`src/rtl/add_serial_seq.sv`:
```
// add_serial_seq
//   Operand sequencer and result collector for the 8-bit serial adder
//   add_serial. Operand pairs are queued in a 2-entry FIFO, launched one at a
//   time with a single-cycle add_en pulse, and each sum is captured after the
//   adder's fixed latency and offered on a valid/ready result port.
//
// Ports
//   clk        : clock, rising edge
//   rst        : asynchronous active-low reset (adder's active-high rst = ~rst)
//   in_valid   : operand pair offered
//   in_ready   : FIFO can accept a pair
//   in_a, in_b : operands
//   add_en     : launch pulse to adder en
//   add_a/b    : operands to adder, held at the FIFO head for the whole op
//   add_out    : adder result, sampled only at the capture edge
//   res_valid  : captured sum available
//   res_ready  : consumer accepts the sum
//   res_sum    : captured sum
//   busy       : sequencer not idle
//   ops_done   : completed-operation counter, wraps
module add_serial_seq #(
  parameter int WIDTH      = 8,
  parameter int ADD_CYCLES = 9,
  parameter int CNT_W      = 16
) (
  input  logic             clk,
  input  logic             rst,
  input  logic             in_valid,
  output logic             in_ready,
  input  logic [WIDTH-1:0] in_a,
  input  logic [WIDTH-1:0] in_b,
  output logic             add_en,
  output logic [WIDTH-1:0] add_a,
  output logic [WIDTH-1:0] add_b,
  input  logic [WIDTH-1:0] add_out,
  output logic             res_valid,
  input  logic             res_ready,
  output logic [WIDTH-1:0] res_sum,
  output logic             busy,
  output logic [CNT_W-1:0] ops_done
);

  localparam int CW = $clog2(ADD_CYCLES + 1);

  typedef enum logic [1:0] {
    IDLE   = 2'd0,
    LAUNCH = 2'd1,
    WAIT   = 2'd2
  } state_t;

  state_t           state_r;
  state_t           state_nxt_s;
  logic [CW-1:0]    cnt_r;

  logic [WIDTH-1:0] fifo_a_r [0:1];
  logic [WIDTH-1:0] fifo_b_r [0:1];
  logic             wr_ptr_r;
  logic             rd_ptr_r;
  logic [1:0]       occ_r;
  logic             rdy_en_r;

  logic             res_valid_r;
  logic [WIDTH-1:0] res_sum_r;
  logic [CNT_W-1:0] ops_done_r;

  logic             push_s;
  logic             capture_s;
  logic             have_op_s;
  logic             slot_free_s;
  logic             add_en_s;
  logic             busy_s;

  // in_ready is held low during reset and rises one cycle after release.
  assign in_ready    = rdy_en_r & (occ_r != 2'd2);
  assign push_s      = in_valid & in_ready;
  assign capture_s   = (state_r == WAIT) && (cnt_r == CW'(1));
  // A pair being pushed this cycle lands at the head when the FIFO is empty,
  // so it can be launched straight away.
  assign have_op_s   = (occ_r != 2'd0) | push_s;
  // A result being accepted this cycle frees the slot long before the next
  // capture, so launching alongside the acceptance is safe.
  assign slot_free_s = ~res_valid_r | res_ready;

  assign add_a     = fifo_a_r[rd_ptr_r];
  assign add_b     = fifo_b_r[rd_ptr_r];
  assign add_en    = add_en_s;
  assign busy      = busy_s;
  assign res_valid = res_valid_r;
  assign res_sum   = res_sum_r;
  assign ops_done  = ops_done_r;

  // FSM state register and latency counter.
  always_ff @(posedge clk or negedge rst) begin
    if (!rst) begin
      state_r <= IDLE;
      cnt_r   <= CW'(0);
    end else begin
      state_r <= state_nxt_s;
      case (state_r)
        LAUNCH:  cnt_r <= CW'(ADD_CYCLES);
        WAIT:    cnt_r <= cnt_r - CW'(1);
        default: cnt_r <= CW'(0);
      endcase
    end
  end

  // FSM next-state logic.
  always_comb begin
    state_nxt_s = state_r;
    case (state_r)
      IDLE: begin
        if (have_op_s && slot_free_s) state_nxt_s = LAUNCH;
        else                          state_nxt_s = IDLE;
      end
      LAUNCH: state_nxt_s = WAIT;
      WAIT: begin
        if (capture_s) state_nxt_s = IDLE;
        else           state_nxt_s = WAIT;
      end
      default: state_nxt_s = IDLE;
    endcase
  end

  // FSM outputs decoded from the registered state.
  always_comb begin
    add_en_s = 1'b0;
    busy_s   = 1'b0;
    case (state_r)
      IDLE: begin
        add_en_s = 1'b0;
        busy_s   = 1'b0;
      end
      LAUNCH: begin
        add_en_s = 1'b1;
        busy_s   = 1'b1;
      end
      WAIT: begin
        add_en_s = 1'b0;
        busy_s   = 1'b1;
      end
      default: begin
        add_en_s = 1'b0;
        busy_s   = 1'b0;
      end
    endcase
  end

  // Operand FIFO: storage, 1-bit wrapping pointers, occupancy. Pop at capture.
  always_ff @(posedge clk or negedge rst) begin
    if (!rst) begin
      fifo_a_r[0] <= {WIDTH{1'b0}};
      fifo_a_r[1] <= {WIDTH{1'b0}};
      fifo_b_r[0] <= {WIDTH{1'b0}};
      fifo_b_r[1] <= {WIDTH{1'b0}};
      wr_ptr_r    <= 1'b0;
      rd_ptr_r    <= 1'b0;
      occ_r       <= 2'd0;
      rdy_en_r    <= 1'b0;
    end else begin
      rdy_en_r <= 1'b1;
      if (push_s) begin
        fifo_a_r[wr_ptr_r] <= in_a;
        fifo_b_r[wr_ptr_r] <= in_b;
        wr_ptr_r           <= ~wr_ptr_r;
      end
      if (capture_s) begin
        rd_ptr_r <= ~rd_ptr_r;
      end
      case ({push_s, capture_s})
        2'b10:   occ_r <= occ_r + 2'd1;
        2'b01:   occ_r <= occ_r - 2'd1;
        default: occ_r <= occ_r;
      endcase
    end
  end

  // Result slot and completed-operation counter.
  always_ff @(posedge clk or negedge rst) begin
    if (!rst) begin
      res_valid_r <= 1'b0;
      res_sum_r   <= {WIDTH{1'b0}};
      ops_done_r  <= {CNT_W{1'b0}};
    end else begin
      if (capture_s) begin
        res_valid_r <= 1'b1;
        res_sum_r   <= add_out;
        ops_done_r  <= ops_done_r + CNT_W'(1);
      end else if (res_valid_r && res_ready) begin
        res_valid_r <= 1'b0;
      end
    end
  end

endmodule

```
`config.mk`:
```
export PLATFORM = ihp-sg13g2
export DESIGN_NAME = add_serial_seq
export DESIGN_NICKNAME = d
export VERILOG_FILES = /design/src/rtl/add_serial_seq.sv
export SDC_FILE = /design/constraint.sdc
export NUM_CORES = 1
export LEC_CHECK = 0
export BUFFER_PORTS_ARGS = -buffer_cell sg13g2_buf_2
export CELL_PAD_IN_SITES_DETAIL_PLACEMENT = 2
export CELL_PAD_IN_SITES_GLOBAL_PLACEMENT = 2
export CORE_UTILIZATION = 40
export CTS_BUF_LIST = sg13g2_buf_8
export CTS_CLUSTER_SIZE = 8
export DETAILED_ROUTE_END_ITERATION = 8
export PLACE_DENSITY = 0.89
export SKIP_CTS_REPAIR_TIMING = 1
export SLEW_MARGIN = 30
export SYNTH_ARGS = -nofsm -noshare
export SYNTH_HDL_FRONTEND = slang
export SYNTH_SLANG_ARGS = --single-unit
```
`constraint.sdc`:
```
create_clock -name clk -period 1.6 [get_ports clk]
set_clock_uncertainty 0.1 [all_clocks]
set_input_delay 0.16 -clock clk [delete_from_list [all_inputs] [get_ports clk]]
set_output_delay 0.16 -clock clk [all_outputs]
set_load 0.01 [all_outputs]
```
## Yosys cells after proc, flatten, opt, wreduce, memory -nomap -nowiden

Cells that the tools add are included.

- Bits in registers: 68
- Bits of input ports: 28

- Muxes and demuxes: 19
- Reductions and logical operators: 9
- Add/subtract/negate cells: 4
- Bitwise gates (word level): 9
- Eq/ne operators: 6
- Magnitude comparators: 3

Operators with widths:

| operator | number |
|---|---|
| 8-bit two-way mux | 7 |
| 16-bit bitwise mux | 2 |
| 16-bit by 1-bit adder with 16-bit output (second input constant) | 1 |
| 8-bit demux with 1-bit select | 1 |
| 4-bit case mux with 2 select lines | 1 |
| 2-bit case mux with 3 select lines | 1 |
| 2-bit nonzero test | 3 |
| 1-bit two-way mux | 5 |
| 2-bit by 1-bit == test with 1-bit output (second input constant) | 2 |
| 2-bit == test (second input constant) | 2 |
| 4-bit by 1-bit == test with 1-bit output (second input constant) | 1 |
| 2-bit greater-or-equal comparator (second input constant) | 2 |
| 1-bit logical AND | 4 |
| 1-bit NOT with 2-bit output | 2 |
| 2-bit case mux with 2 select lines | 1 |
| 4-bit by 1-bit subtractor with 4-bit output (second input constant) | 1 |
| 1-bit NOT | 3 |
| 2-bit by 1-bit adder with 2-bit output (second input constant) | 1 |
| 1-bit AND | 2 |
| 2-bit zero test | 1 |
| 2-bit by 1-bit less-than comparator with 1-bit output (second input constant) | 1 |
| 2-bit two-way mux | 1 |
| 2-bit inequality test (second input constant) | 1 |
| 1-bit OR | 2 |
| 2 further kinds | 2 |

## Logic depth before layout (Yosys ltp)

Gate-level depths: netlist (run 1).

- Word-level depth: 7
- Gate-level depth with buffers: 6
- Gate-level depth less buffers: 4

## Worst setup path before layout (run 1)

No wires, ideal clock.

- Kind: register to register
- Start: register occ_r[0]
- End: register fifo_a_r[10] in the netlist's numbering
- Setup slack: 436 ps
- Data arrival time: 942 ps
- Cell stages (with the launch flop): 7
- Data required time: 1378 ps
- Cells stage by stage: dfrbpq_1 > nand2b_1 > nor2b_2 > nor2b_1 > buf_2 > buf_8 > mux2_1

- Word-level cells in the longest chain between the ends: 3

Ends and longest elaborated chain:

| item | line | text |
|---|---|---|
| start: declaration | 59 | `logic [1:0] occ_r;` |
| start signal: assignment | 170 | `2'b10: occ_r <= occ_r + 2'd1;` |
| start signal: assignment | 171 | `2'b01: occ_r <= occ_r - 2'd1;` |
| start signal: assignment | 172 | `default: occ_r <= occ_r;` |
| 2-bit inequality test | 74 | `assign in_ready = rdy_en_r & (occ_r != 2'd2);` |
| 1-bit AND | 74 |  |
| 1-bit AND | 75 | `assign push_s = in_valid & in_ready;` |
| end signal: indexed assignment | 162 | `fifo_a_r[wr_ptr_r] <= in_a;` |
| end: declaration | 55 | `logic [WIDTH-1:0] fifo_a_r [0:1];` |

Every way passes these cells.
A chain may end at the register's enable or synchronous reset.

## Worst setup path in the final report (run 1)

- Start: register occ_r[0]
- End: register fifo_a_r[14] in the netlist's numbering

The elaborated chain is that of the path after synthesis.

==> flow_summary.ini, run 1 <==
[cts]
cts_buffers = 17
cts_buffer_depth = 2
htreeDepth = 4
clkTransAtPathRegs_ns = 0.03
cts_sinks = 68
cts_root_buf = buf_8
cts_tree = done
clk_latency_ns = 0.22

[cells_and_area]
nFillCells = 777
final_nets = 341
area_growth_pct = 21.3
final_area_mm2 = 0.00649
drive_gt1_share_pct = 29.4
diodes = 0
multi_input_area_mm2 = 0.00187
layout.area.seq_mm2 = 0.00333

[grt]
grtUsagemetal3_pct = 9.66
grt_pass1_vias = 2239
top_usage_layer = Metal2
grt_max_degree = 17
overflow = 0
use_metal4_pct = 0
groute.usage.overall_pct = 6.41
antenna_found_initial = 0
grtUsagemetal2_pct = 16.8
grt_pass1_wl_um = 15600

[logic_synthesis]
syn_area_per_cell_um2 = 25.3
synth_seq_cells = 68
yosysMostFrequentCell = dfrbpq_1
syn_area_mm2 = 0.00535
synthXorXnorAreaFrac_pct = 6.52
synth_compound_area_share_pct = 0.509
ys_seq_area_share_pct = 62.3
syn-num-nets = 239
synth_simple_gate_area_share_pct = 8.65
yosysWarningCount = 1
synthTopCellsByCount = 68 x dfrbpq_1, 57 x mux2_1, 21 x xnor2_1
ys_types = 27
synthCells = 211
netlist_top_cells_area = dfrbpq_1 62%, mux2_1 19%, xnor2_1 5.7%, nand3_1 1.4%, buf_8 1.3%
synth_comb_area_leader = multiplexers
synthFlopType = dfrbpq_1
yosysTopAreaCellShare_pct = 62.3
synth_area_leader_cell = dfrbpq_1
synthMuxAreaShare_pct = 19.3

[die]
coreArea_mm2 = 0.0131
fp.dieH_um = 151
initial_utilization_pct = 40.9
rows = 30
pin_count = 72
tap_cells = 0
die_w_um = 151
die_area_mm2 = 0.0227

[routing]
wl_um = 9810
wl_metal4_um = 3
drcViolationCount = 0
antenna_left = 0
first_pass_iters = 4
wl_per_cell_um = 30.4
routed-via-count = 1871
dr_wl_metal3_um = 4090
metal2Wirelength_um = 5710
routed_via_density = 5.79
first_iter_violations = 79

[setup_path]
arrival_ns = 1.45
critical_path.max_fanout = 8
path_delay_family = simple AND/OR/NAND/NOR gates
critPathSlowestCell = buf_1
crit_required_ns = 1.61
crit_type = reg2reg
critPathMaxStageDelay_ns = 0.27
critical_path.cell_chain = nand2b_1, nor2b_2, nor2b_1, buf_1, mux2_1
path_buf_inv = 1
endpoint_kind = flop
startpoint_type = flop

[timing]
worst_slew_pin_slew_ns = 0.295
fmax_mhz = 691
setup-tns-final_ns = 0
relSlewSlack_pct = 88.2
min_period_over_period_pct = 90.4
slew_viol_final = 0
rsz0062_at_grt = no
hold_viol_final = 0
setup_viol = 0
period_needed_ns = 1.45
fanout_violations = 1

[power_and_ir_drop]
p_clk_share_pct = 20.4
p_total_mw = 6.28
p_switching_mw = 1.37
netSwitchingFraction_pct = 21.8
ir_worst_vdd_v = 0.0102
p_seq_share_pct = 55.6
power_leakage_nw = 450
power_frac_comb_pct = 24.0
power_density_mw_per_mm2 = 969
internal_power_mw = 4.91

[place]
port-buffer-count = 71
place_area_mm2 = 0.00602
place.gp.congestion = 0.522
dp_hpwl_um = 7550

[flow_run]
timing.max_cap.violations = 0

[status]
outcome = complete, but fails checks
violations = max-fanout violations

[worst_hold_path]
hold_class = in2async
registers in the layout, summed over array words and instances, names as in the netlist:
register / count
ops_done: 16
cnt_r: 4
res_valid: 1
occ_r: 2
fifo_b_r: 16
fifo_a_r: 16
wr_ptr_r: 1
rdy_en_r: 1
res_sum: 8
state_r: 2
rd_ptr_r: 1
routing by layer:
metal | share of wire, % | up-vias
Metal5 | 0 | -
Metal4 | 0.031 | 0
Metal3 | 42 | 2
Metal2 | 58 | 866
Metal1 | - | 1003
cell type report:
class,instances,share of cell area (%)
flip-flops and latches,68,51.3
multi-input cells,131,28.9
repair buffers,92,12.3
clock buffers,17,6.18
clock inverters,12,1.01
inverters,2,0.168
tie cells,1,0.112
through the flow:
step / util (%) / hold slack (ns) / cells / setup WS [ns]
2_1_floorplan: - / 0.152 / 211 / 0.436
3_3_place_gp: 46.1 / 0.163 / 294 / 0.239
3_5_place_dp: 46.1 / 0.179 / 294 / 0.155
4_1_cts: 49.7 / 0.0136 / 323 / 0.146
5_1_grt: 49.7 / 0.0109 / 323 / 0.0669
6_report: 49.7 / 0.0267 / 323 / 0.153
kinds of logic (layout without fill, tap and decap cells):
logic type | after synthesis | count (layout)
and+or+nand+nor | 47 | 47
muxes | 57 | 57
AOI/OAI and AO/OA | 3 | 3
xor gates and xnor gates | 24 | 24
other | 1 | 1
DFF | 68 | 68
buffers and inverters | 11 | 123
path summary, 6_finish.rpt:
path / startpoint / end / slack [ns] / depth (start not counted)
min in group clk: add_out[2] / res_sum[2] / 0.03 / 2
hold reg to reg: ops_done[15] / ops_done[15] / 0.18 / 1
max in group asynchronous: rst / fifo_b_r[12] / 0.86 / 3
setup reg to reg: occ_r[0] / fifo_a_r[14] / 0.15 / 5
hold / removal: rst / occ_r[0] / 0.03 / 1
setup / recovery: occ_r[0] / fifo_a_r[14] / 0.15 / 5
power groups by stage:
stage | Combinational, mW | Clock (mW) | Sequential (mW)
after floorplan | 0.989 | 0 | 3.44
after global placement | 1.49 | 0 | 3.49
after detailed placement | 1.53 | 0 | 3.52
after CTS | 1.55 | 1.31 | 3.51
after global routing | 1.67 | 1.38 | 3.57
final | 1.51 | 1.28 | 3.49
layout by cell type, fill, tap and decap left out, drive strengths merged:
cell type  synthesis  routed
xnor2             21      21
xor2               3       3
dfrbpq            68      68
buf                9     109
o21ai              3       3
nor2b              3       3
and4               3       3
nor2               4       4
nor3               2       2
nand4              4       4
and2               7       7
inv                2      14
tiehi              1       1
nand2              7       7
or2                1       1
or3                1       1
nand2b             5       5
nor4               2       2
nand3              8       8
mux2              57      57
Power figures use the tool's default switching activity.
==> inputs of run 2 (changes only) <==
--- a/config.mk
+++ b/config.mk
@@ -8,11 +8,11 @@
 export BUFFER_PORTS_ARGS = -buffer_cell sg13g2_buf_2
 export CELL_PAD_IN_SITES_DETAIL_PLACEMENT = 2
 export CELL_PAD_IN_SITES_GLOBAL_PLACEMENT = 2
-export CORE_UTILIZATION = 40
+export CORE_UTILIZATION = 31
 export CTS_BUF_LIST = sg13g2_buf_8
 export CTS_CLUSTER_SIZE = 8
 export DETAILED_ROUTE_END_ITERATION = 8
-export PLACE_DENSITY = 0.89
+export PLACE_DENSITY = 0.73
 export SKIP_CTS_REPAIR_TIMING = 1
 export SLEW_MARGIN = 30
 export SYNTH_ARGS = -nofsm -noshare
==> run 2 against run 1 <==
Compared with the run above: the flow still finishes with violations (max-fanout violations); cell count fell by 0.62%; sequential cell count did not move; global-route usage fell by 1.3 points; sequential share of layout area fell by 0.29 points; die area rose by 22%; non-clock buffer count fell by 2; design area rose by 0.56%; critical path depth did not move; critical endpoint is now ops_done[13]; largest cell class unchanged; largest power group unchanged; highest routed layer unchanged.
==> flow_summary.ini, run 2 (synthesis results as in run 1) <==
[status]
outcome = complete, but fails checks
violations = max-fanout violations

[grt]
grt_pass1_vias = 2215
grtUsagemetal2_pct = 13.0
antenna_found_initial = 0
top_usage_layer = Metal2
groute.usage.overall_pct = 5.09
grt_max_degree = 17
use_metal4_pct = 0
grtUsagemetal3_pct = 7.94
grt_pass1_wl_um = 15500
overflow = 0

[worst_hold_path]
hold_class = in2reg
holdPathStages = 2
hp-start = add_out[1]
hold_end = res_sum[1]

[power_and_ir_drop]
ir_worst_vdd_v = 0.0118
p_total_mw = 6.29
netSwitchingFraction_pct = 21.6
internal_power_mw = 4.93
power_density_mw_per_mm2 = 963
p_switching_mw = 1.35
power_frac_comb_pct = 24.2
power_leakage_nw = 678
p_seq_share_pct = 55.2
p_clk_share_pct = 20.6

[cts]
cts_sinks = 68
cts_root_buf = buf_8
clkTransAtPathRegs_ns = 0.03
cts_buffers = 17
htreeDepth = 4
cts_buffer_depth = 2
clk_latency_ns = 0.22
cts_tree = done

[cells_and_area]
final_nets = 339
drive_gt1_share_pct = 30.8
area_growth_pct = 22.0
diodes = 0
final_cell_mix = 74 x buf_2, 68 x dfrbpq_1, 57 x mux2_1
layout_commonest_cell = buf_2

[routing]
routed-via-count = 1844
first_iter_violations = 65
first_pass_iters = 4
antenna_left = 0
routed_via_density = 5.74
wl_per_cell_um = 30.7
drcViolationCount = 0
dr_wl_metal3_um = 4320
wl_metal4_um = 29
metal2Wirelength_um = 5500
wl_um = 9850

[place]
place.gp.congestion = 0.519
port-buffer-count = 71
dp_hpwl_um = 7370

[setup_path]
rr_worst_depth = 5
critical_path.cell_chain = nand2b_2, nor4_2, buf_1, nand4_1, xnor2_1
critPathMaxStageDelay_ns = 0.35
critical_path.max_fanout = 8
r2r_slack_ns = 0.14
timing.rr.start = state_r[0]
critPathSlowestCell = nor4_2
crit_required_ns = 1.60
crit_type = reg2reg
endpoint_kind = flop
startpoint_type = flop
arrival_ns = 1.46
r2r_end = ops_done[13]

[flow_run]
timing.max_cap.violations = 0

[die]
fp.dieH_um = 166
coreArea_mm2 = 0.0168
die_w_um = 166
tap_cells = 0
die_area_mm2 = 0.0277
rows = 34
pin_count = 72
initial_utilization_pct = 31.7

[timing]
slew_viol_final = 0
hold-worst-slack_ns = 0.0270
setup-tns-final_ns = 0
hold_viol_final = 0
setup_viol = 0
rsz0062_at_grt = no
fanout_violations = 1
worst_slew_pin_slew_ns = 0.352
min_period_over_period_pct = 91.1
relSlewSlack_pct = 86.0
period_needed_ns = 1.46
fmax_mhz = 686
==> run 2: changes by cell type in the layout (fill, tap and decap cells not counted) <==
cell   before  now
buf_8      17   20
buf_2      73   74
buf_1      19   13
==> run 2: how the worst max path moves through the flow <==
stage	from	end	slack (ns)	cells after the start
global route	state_r[0]	ops_done[13]	0.07	5
finish	state_r[0]	ops_done[13]	0.14	5
CTS	state_r[0]	ops_done[13]	0.14	5
floorplan	occ_r[0]	fifo_a_r[10]	0.44	6
global placement	state_r[0]	ops_done[13]	0.24	5
detailed placement	state_r[0]	ops_done[13]	0.15	5
==> run 2: worst max-delay path: cells and delay by family, from the launching register on <==
family | cells | cell delay (ns)
buffers and inverters | 1 | 0.24
xor gates and xnor gates | 1 | 0.12
DFF | 1 | 0.18
and+or+nand+nor | 3 | 0.68
==> run 2: cell type report <==
| class | instances | area (um2) |
|---|---|---|
| Fill cell | 1101 | 10300 |
| Sequential cell | 68 | 3330 |
| Multi-Input combinational cell | 131 | 1870 |
| Timing Repair Buffer | 90 | 836 |
| Clock buffer | 17 | 401 |
| Clock inverter | 12 | 65.3 |
| Inverter | 2 | 10.9 |
| Tie cell | 1 | 7.26 |
==> run 2: per-stage QoR <==
step                area, um2  utilization, %  worst slack (ns)  std cells
floorplan                5350               -             0.436        211
global placement         6060            36.0             0.243        292
detailed placement       6060            36.0             0.150        292
CTS                      6520            38.7             0.135        321
global route             6520            38.7            0.0698        321
finish                   6520            38.7             0.143        321
==> run 2: metal layers <==
layer	up-vias	share of wire (%)
Metal1	996	-
Metal5	-	0
Metal2	842	56
Metal4	0	0.29
Metal3	6	44
==> run 2: power by group through the flow <==
stage                     combinational, mW  clock [mW]  sequential (mW)
final                                  1.52        1.29             3.47
after detailed placement               1.56           0             3.50
after floorplan                       0.989           0             3.44
after CTS                              1.58        1.33             3.49
after global placement                 1.53           0             3.47
after global routing                   1.69        1.40             3.54
==> inputs of run 3 (changes only) <==
--- a/config.mk
+++ b/config.mk
@@ -8,11 +8,12 @@
 export BUFFER_PORTS_ARGS = -buffer_cell sg13g2_buf_2
 export CELL_PAD_IN_SITES_DETAIL_PLACEMENT = 2
 export CELL_PAD_IN_SITES_GLOBAL_PLACEMENT = 2
-export CORE_UTILIZATION = 31
+export CORE_UTILIZATION = 40
 export CTS_BUF_LIST = sg13g2_buf_8
 export CTS_CLUSTER_SIZE = 8
 export DETAILED_ROUTE_END_ITERATION = 8
-export PLACE_DENSITY = 0.73
+export HOLD_SLACK_MARGIN = 0.05
+export PLACE_DENSITY = 0.89
 export SKIP_CTS_REPAIR_TIMING = 1
 export SLEW_MARGIN = 30
 export SYNTH_ARGS = -nofsm -noshare
==> run 3 against run 2 <==
Compared with the run above: the flow still finishes with violations (max-fanout violations); cell count up 8.7%; combinational power up 3%; total power up 0.78%; critical path type unchanged; critical endpoint is now fifo_a_r[14]; largest cell class unchanged; highest routed layer unchanged.
==> flow_summary.ini, run 3 (synthesis results as in run 1) <==
[status]
outcome = complete, but fails checks
violations = max-fanout violations

[die]
die_area_mm2 = 0.0227
fp.dieH_um = 151
initial_utilization_pct = 40.9
coreArea_mm2 = 0.0131
rows = 30
pin_count = 72
tap_cells = 0
die_w_um = 151

[timing]
worst_slew_pin_slew_ns = 0.295
relSlewSlack_pct = 88.2
slew_viol_final = 0
setup-tns-final_ns = 0
rsz0062_at_grt = no
hold_viol_final = 0
setup_slack_ns = 0.170
min_period_over_period_pct = 89.4
hold-worst-slack_ns = 0.131
fmax_mhz = 699
setup_viol = 0
period_needed_ns = 1.43
fanout_violations = 1

[setup_path]
r2r_slack_ns = 0.17
critical_path.max_fanout = 8
arrival_ns = 1.43
critical_path.cell_chain = nand2b_1, nor2b_2, nor2b_1, buf_1, mux2_1
crit_type = reg2reg
startpoint_type = flop
endpoint_kind = flop
critPathMaxStageDelay_ns = 0.26
crit_required_ns = 1.60
critPathSlowestCell = buf_1

[cells_and_area]
layout_commonest_cell = buf_2
finalNonFillerCells = 349
final_area_mm2 = 0.00691
final_nets = 367
multi_input_area_mm2 = 0.00187
diodes = 0
drive_gt1_share_pct = 27.2
area_growth_pct = 29.3
layout.area.seq_mm2 = 0.00333
final_cell_mix = 73 x buf_2, 68 x dfrbpq_1, 57 x mux2_1
nFillCells = 744

[cts]
cts_buffers = 17
htreeDepth = 4
cts_root_buf = buf_8
clk_latency_ns = 0.22
cts_tree = done
cts_buffer_depth = 2
cts_sinks = 68
clkTransAtPathRegs_ns = 0.03

[grt]
grt_pass1_wl_um = 15600
groute.usage.overall_pct = 6.41
top_usage_layer = Metal2
overflow = 0
grt_max_degree = 17
grtUsagemetal3_pct = 9.66
grt_pass1_vias = 2239
grtUsagemetal2_pct = 16.8
use_metal4_pct = 0
antenna_found_initial = 0

[routing]
first_pass_iters = 4
antenna_left = 0
routed-via-count = 1966
wl_um = 10300
drcViolationCount = 0
first_iter_violations = 97
routed_via_density = 5.63
wl_per_cell_um = 29.4

[flow_run]
timing.max_cap.violations = 0

[power_and_ir_drop]
power_density_mw_per_mm2 = 916
power_leakage_nw = 434
ir_worst_vdd_v = 0.00862

[place]
dp_hpwl_um = 7550
dp_worst_setup_slack_ns = 0.155
port-buffer-count = 71
place.gp.congestion = 0.522
dp_cells = 294
place_area_mm2 = 0.00602

[worst_hold_path]
hold_class = in2reg
[run 3: layer usage]
layer	routed length (um)	share of wire, %	up-vias
Metal5	0	0	-
Metal2	6070	59	908
Metal1	-	-	1054
Metal4	9	0.088	0
Metal3	4170	41	4
[run 3: final timing paths]
| check | to | cells after the start | startpoint |
|---|---|---|---|
| max | fifo_a_r[14] | 5 | occ_r[0] |
| min | wr_ptr_r | 4 | in_valid |
| max reg2reg | fifo_a_r[14] | 5 | occ_r[0] |
| min reg2reg | ops_done[15] | 1 | ops_done[15] |
| max in group asynchronous | fifo_b_r[12] | 4 | rst |
| min in group asynchronous | occ_r[0] | 2 | rst |
[run 3: layout make-up]
type	instances	share of cell area, %
Clock inverter	12	0.945
Clock buffer	17	5.80
Inverter	2	0.157
Tie cell	1	0.105
Sequential cell	68	48.2
Multi-Input combinational cell	131	27.1
Timing Repair Buffer	118	17.7
[run 3: critical path, delay by kind of cell (launching register included)]
family,cells,cell delay (ns)
and+or+nand+nor,3,0.50
muxes,1,0.22
buffers and inverters,1,0.26
DFF,1,0.22
[run 3: stage by stage]
step | power [mW] | utilization (%)
3_5_place_dp | 5.05 | 46.1
6_report | 6.34 | 52.9
2_1_floorplan | 4.43 | -
5_1_grt | 6.67 | 52.9
4_1_cts | 6.36 | 49.7
3_3_place_gp | 4.98 | 46.1
[run 3: report_power, final]
part	switching, mW	internal [mW]
Combinational	0.623	0.936
Clock	0.484	0.794
Sequential	0.281	3.22
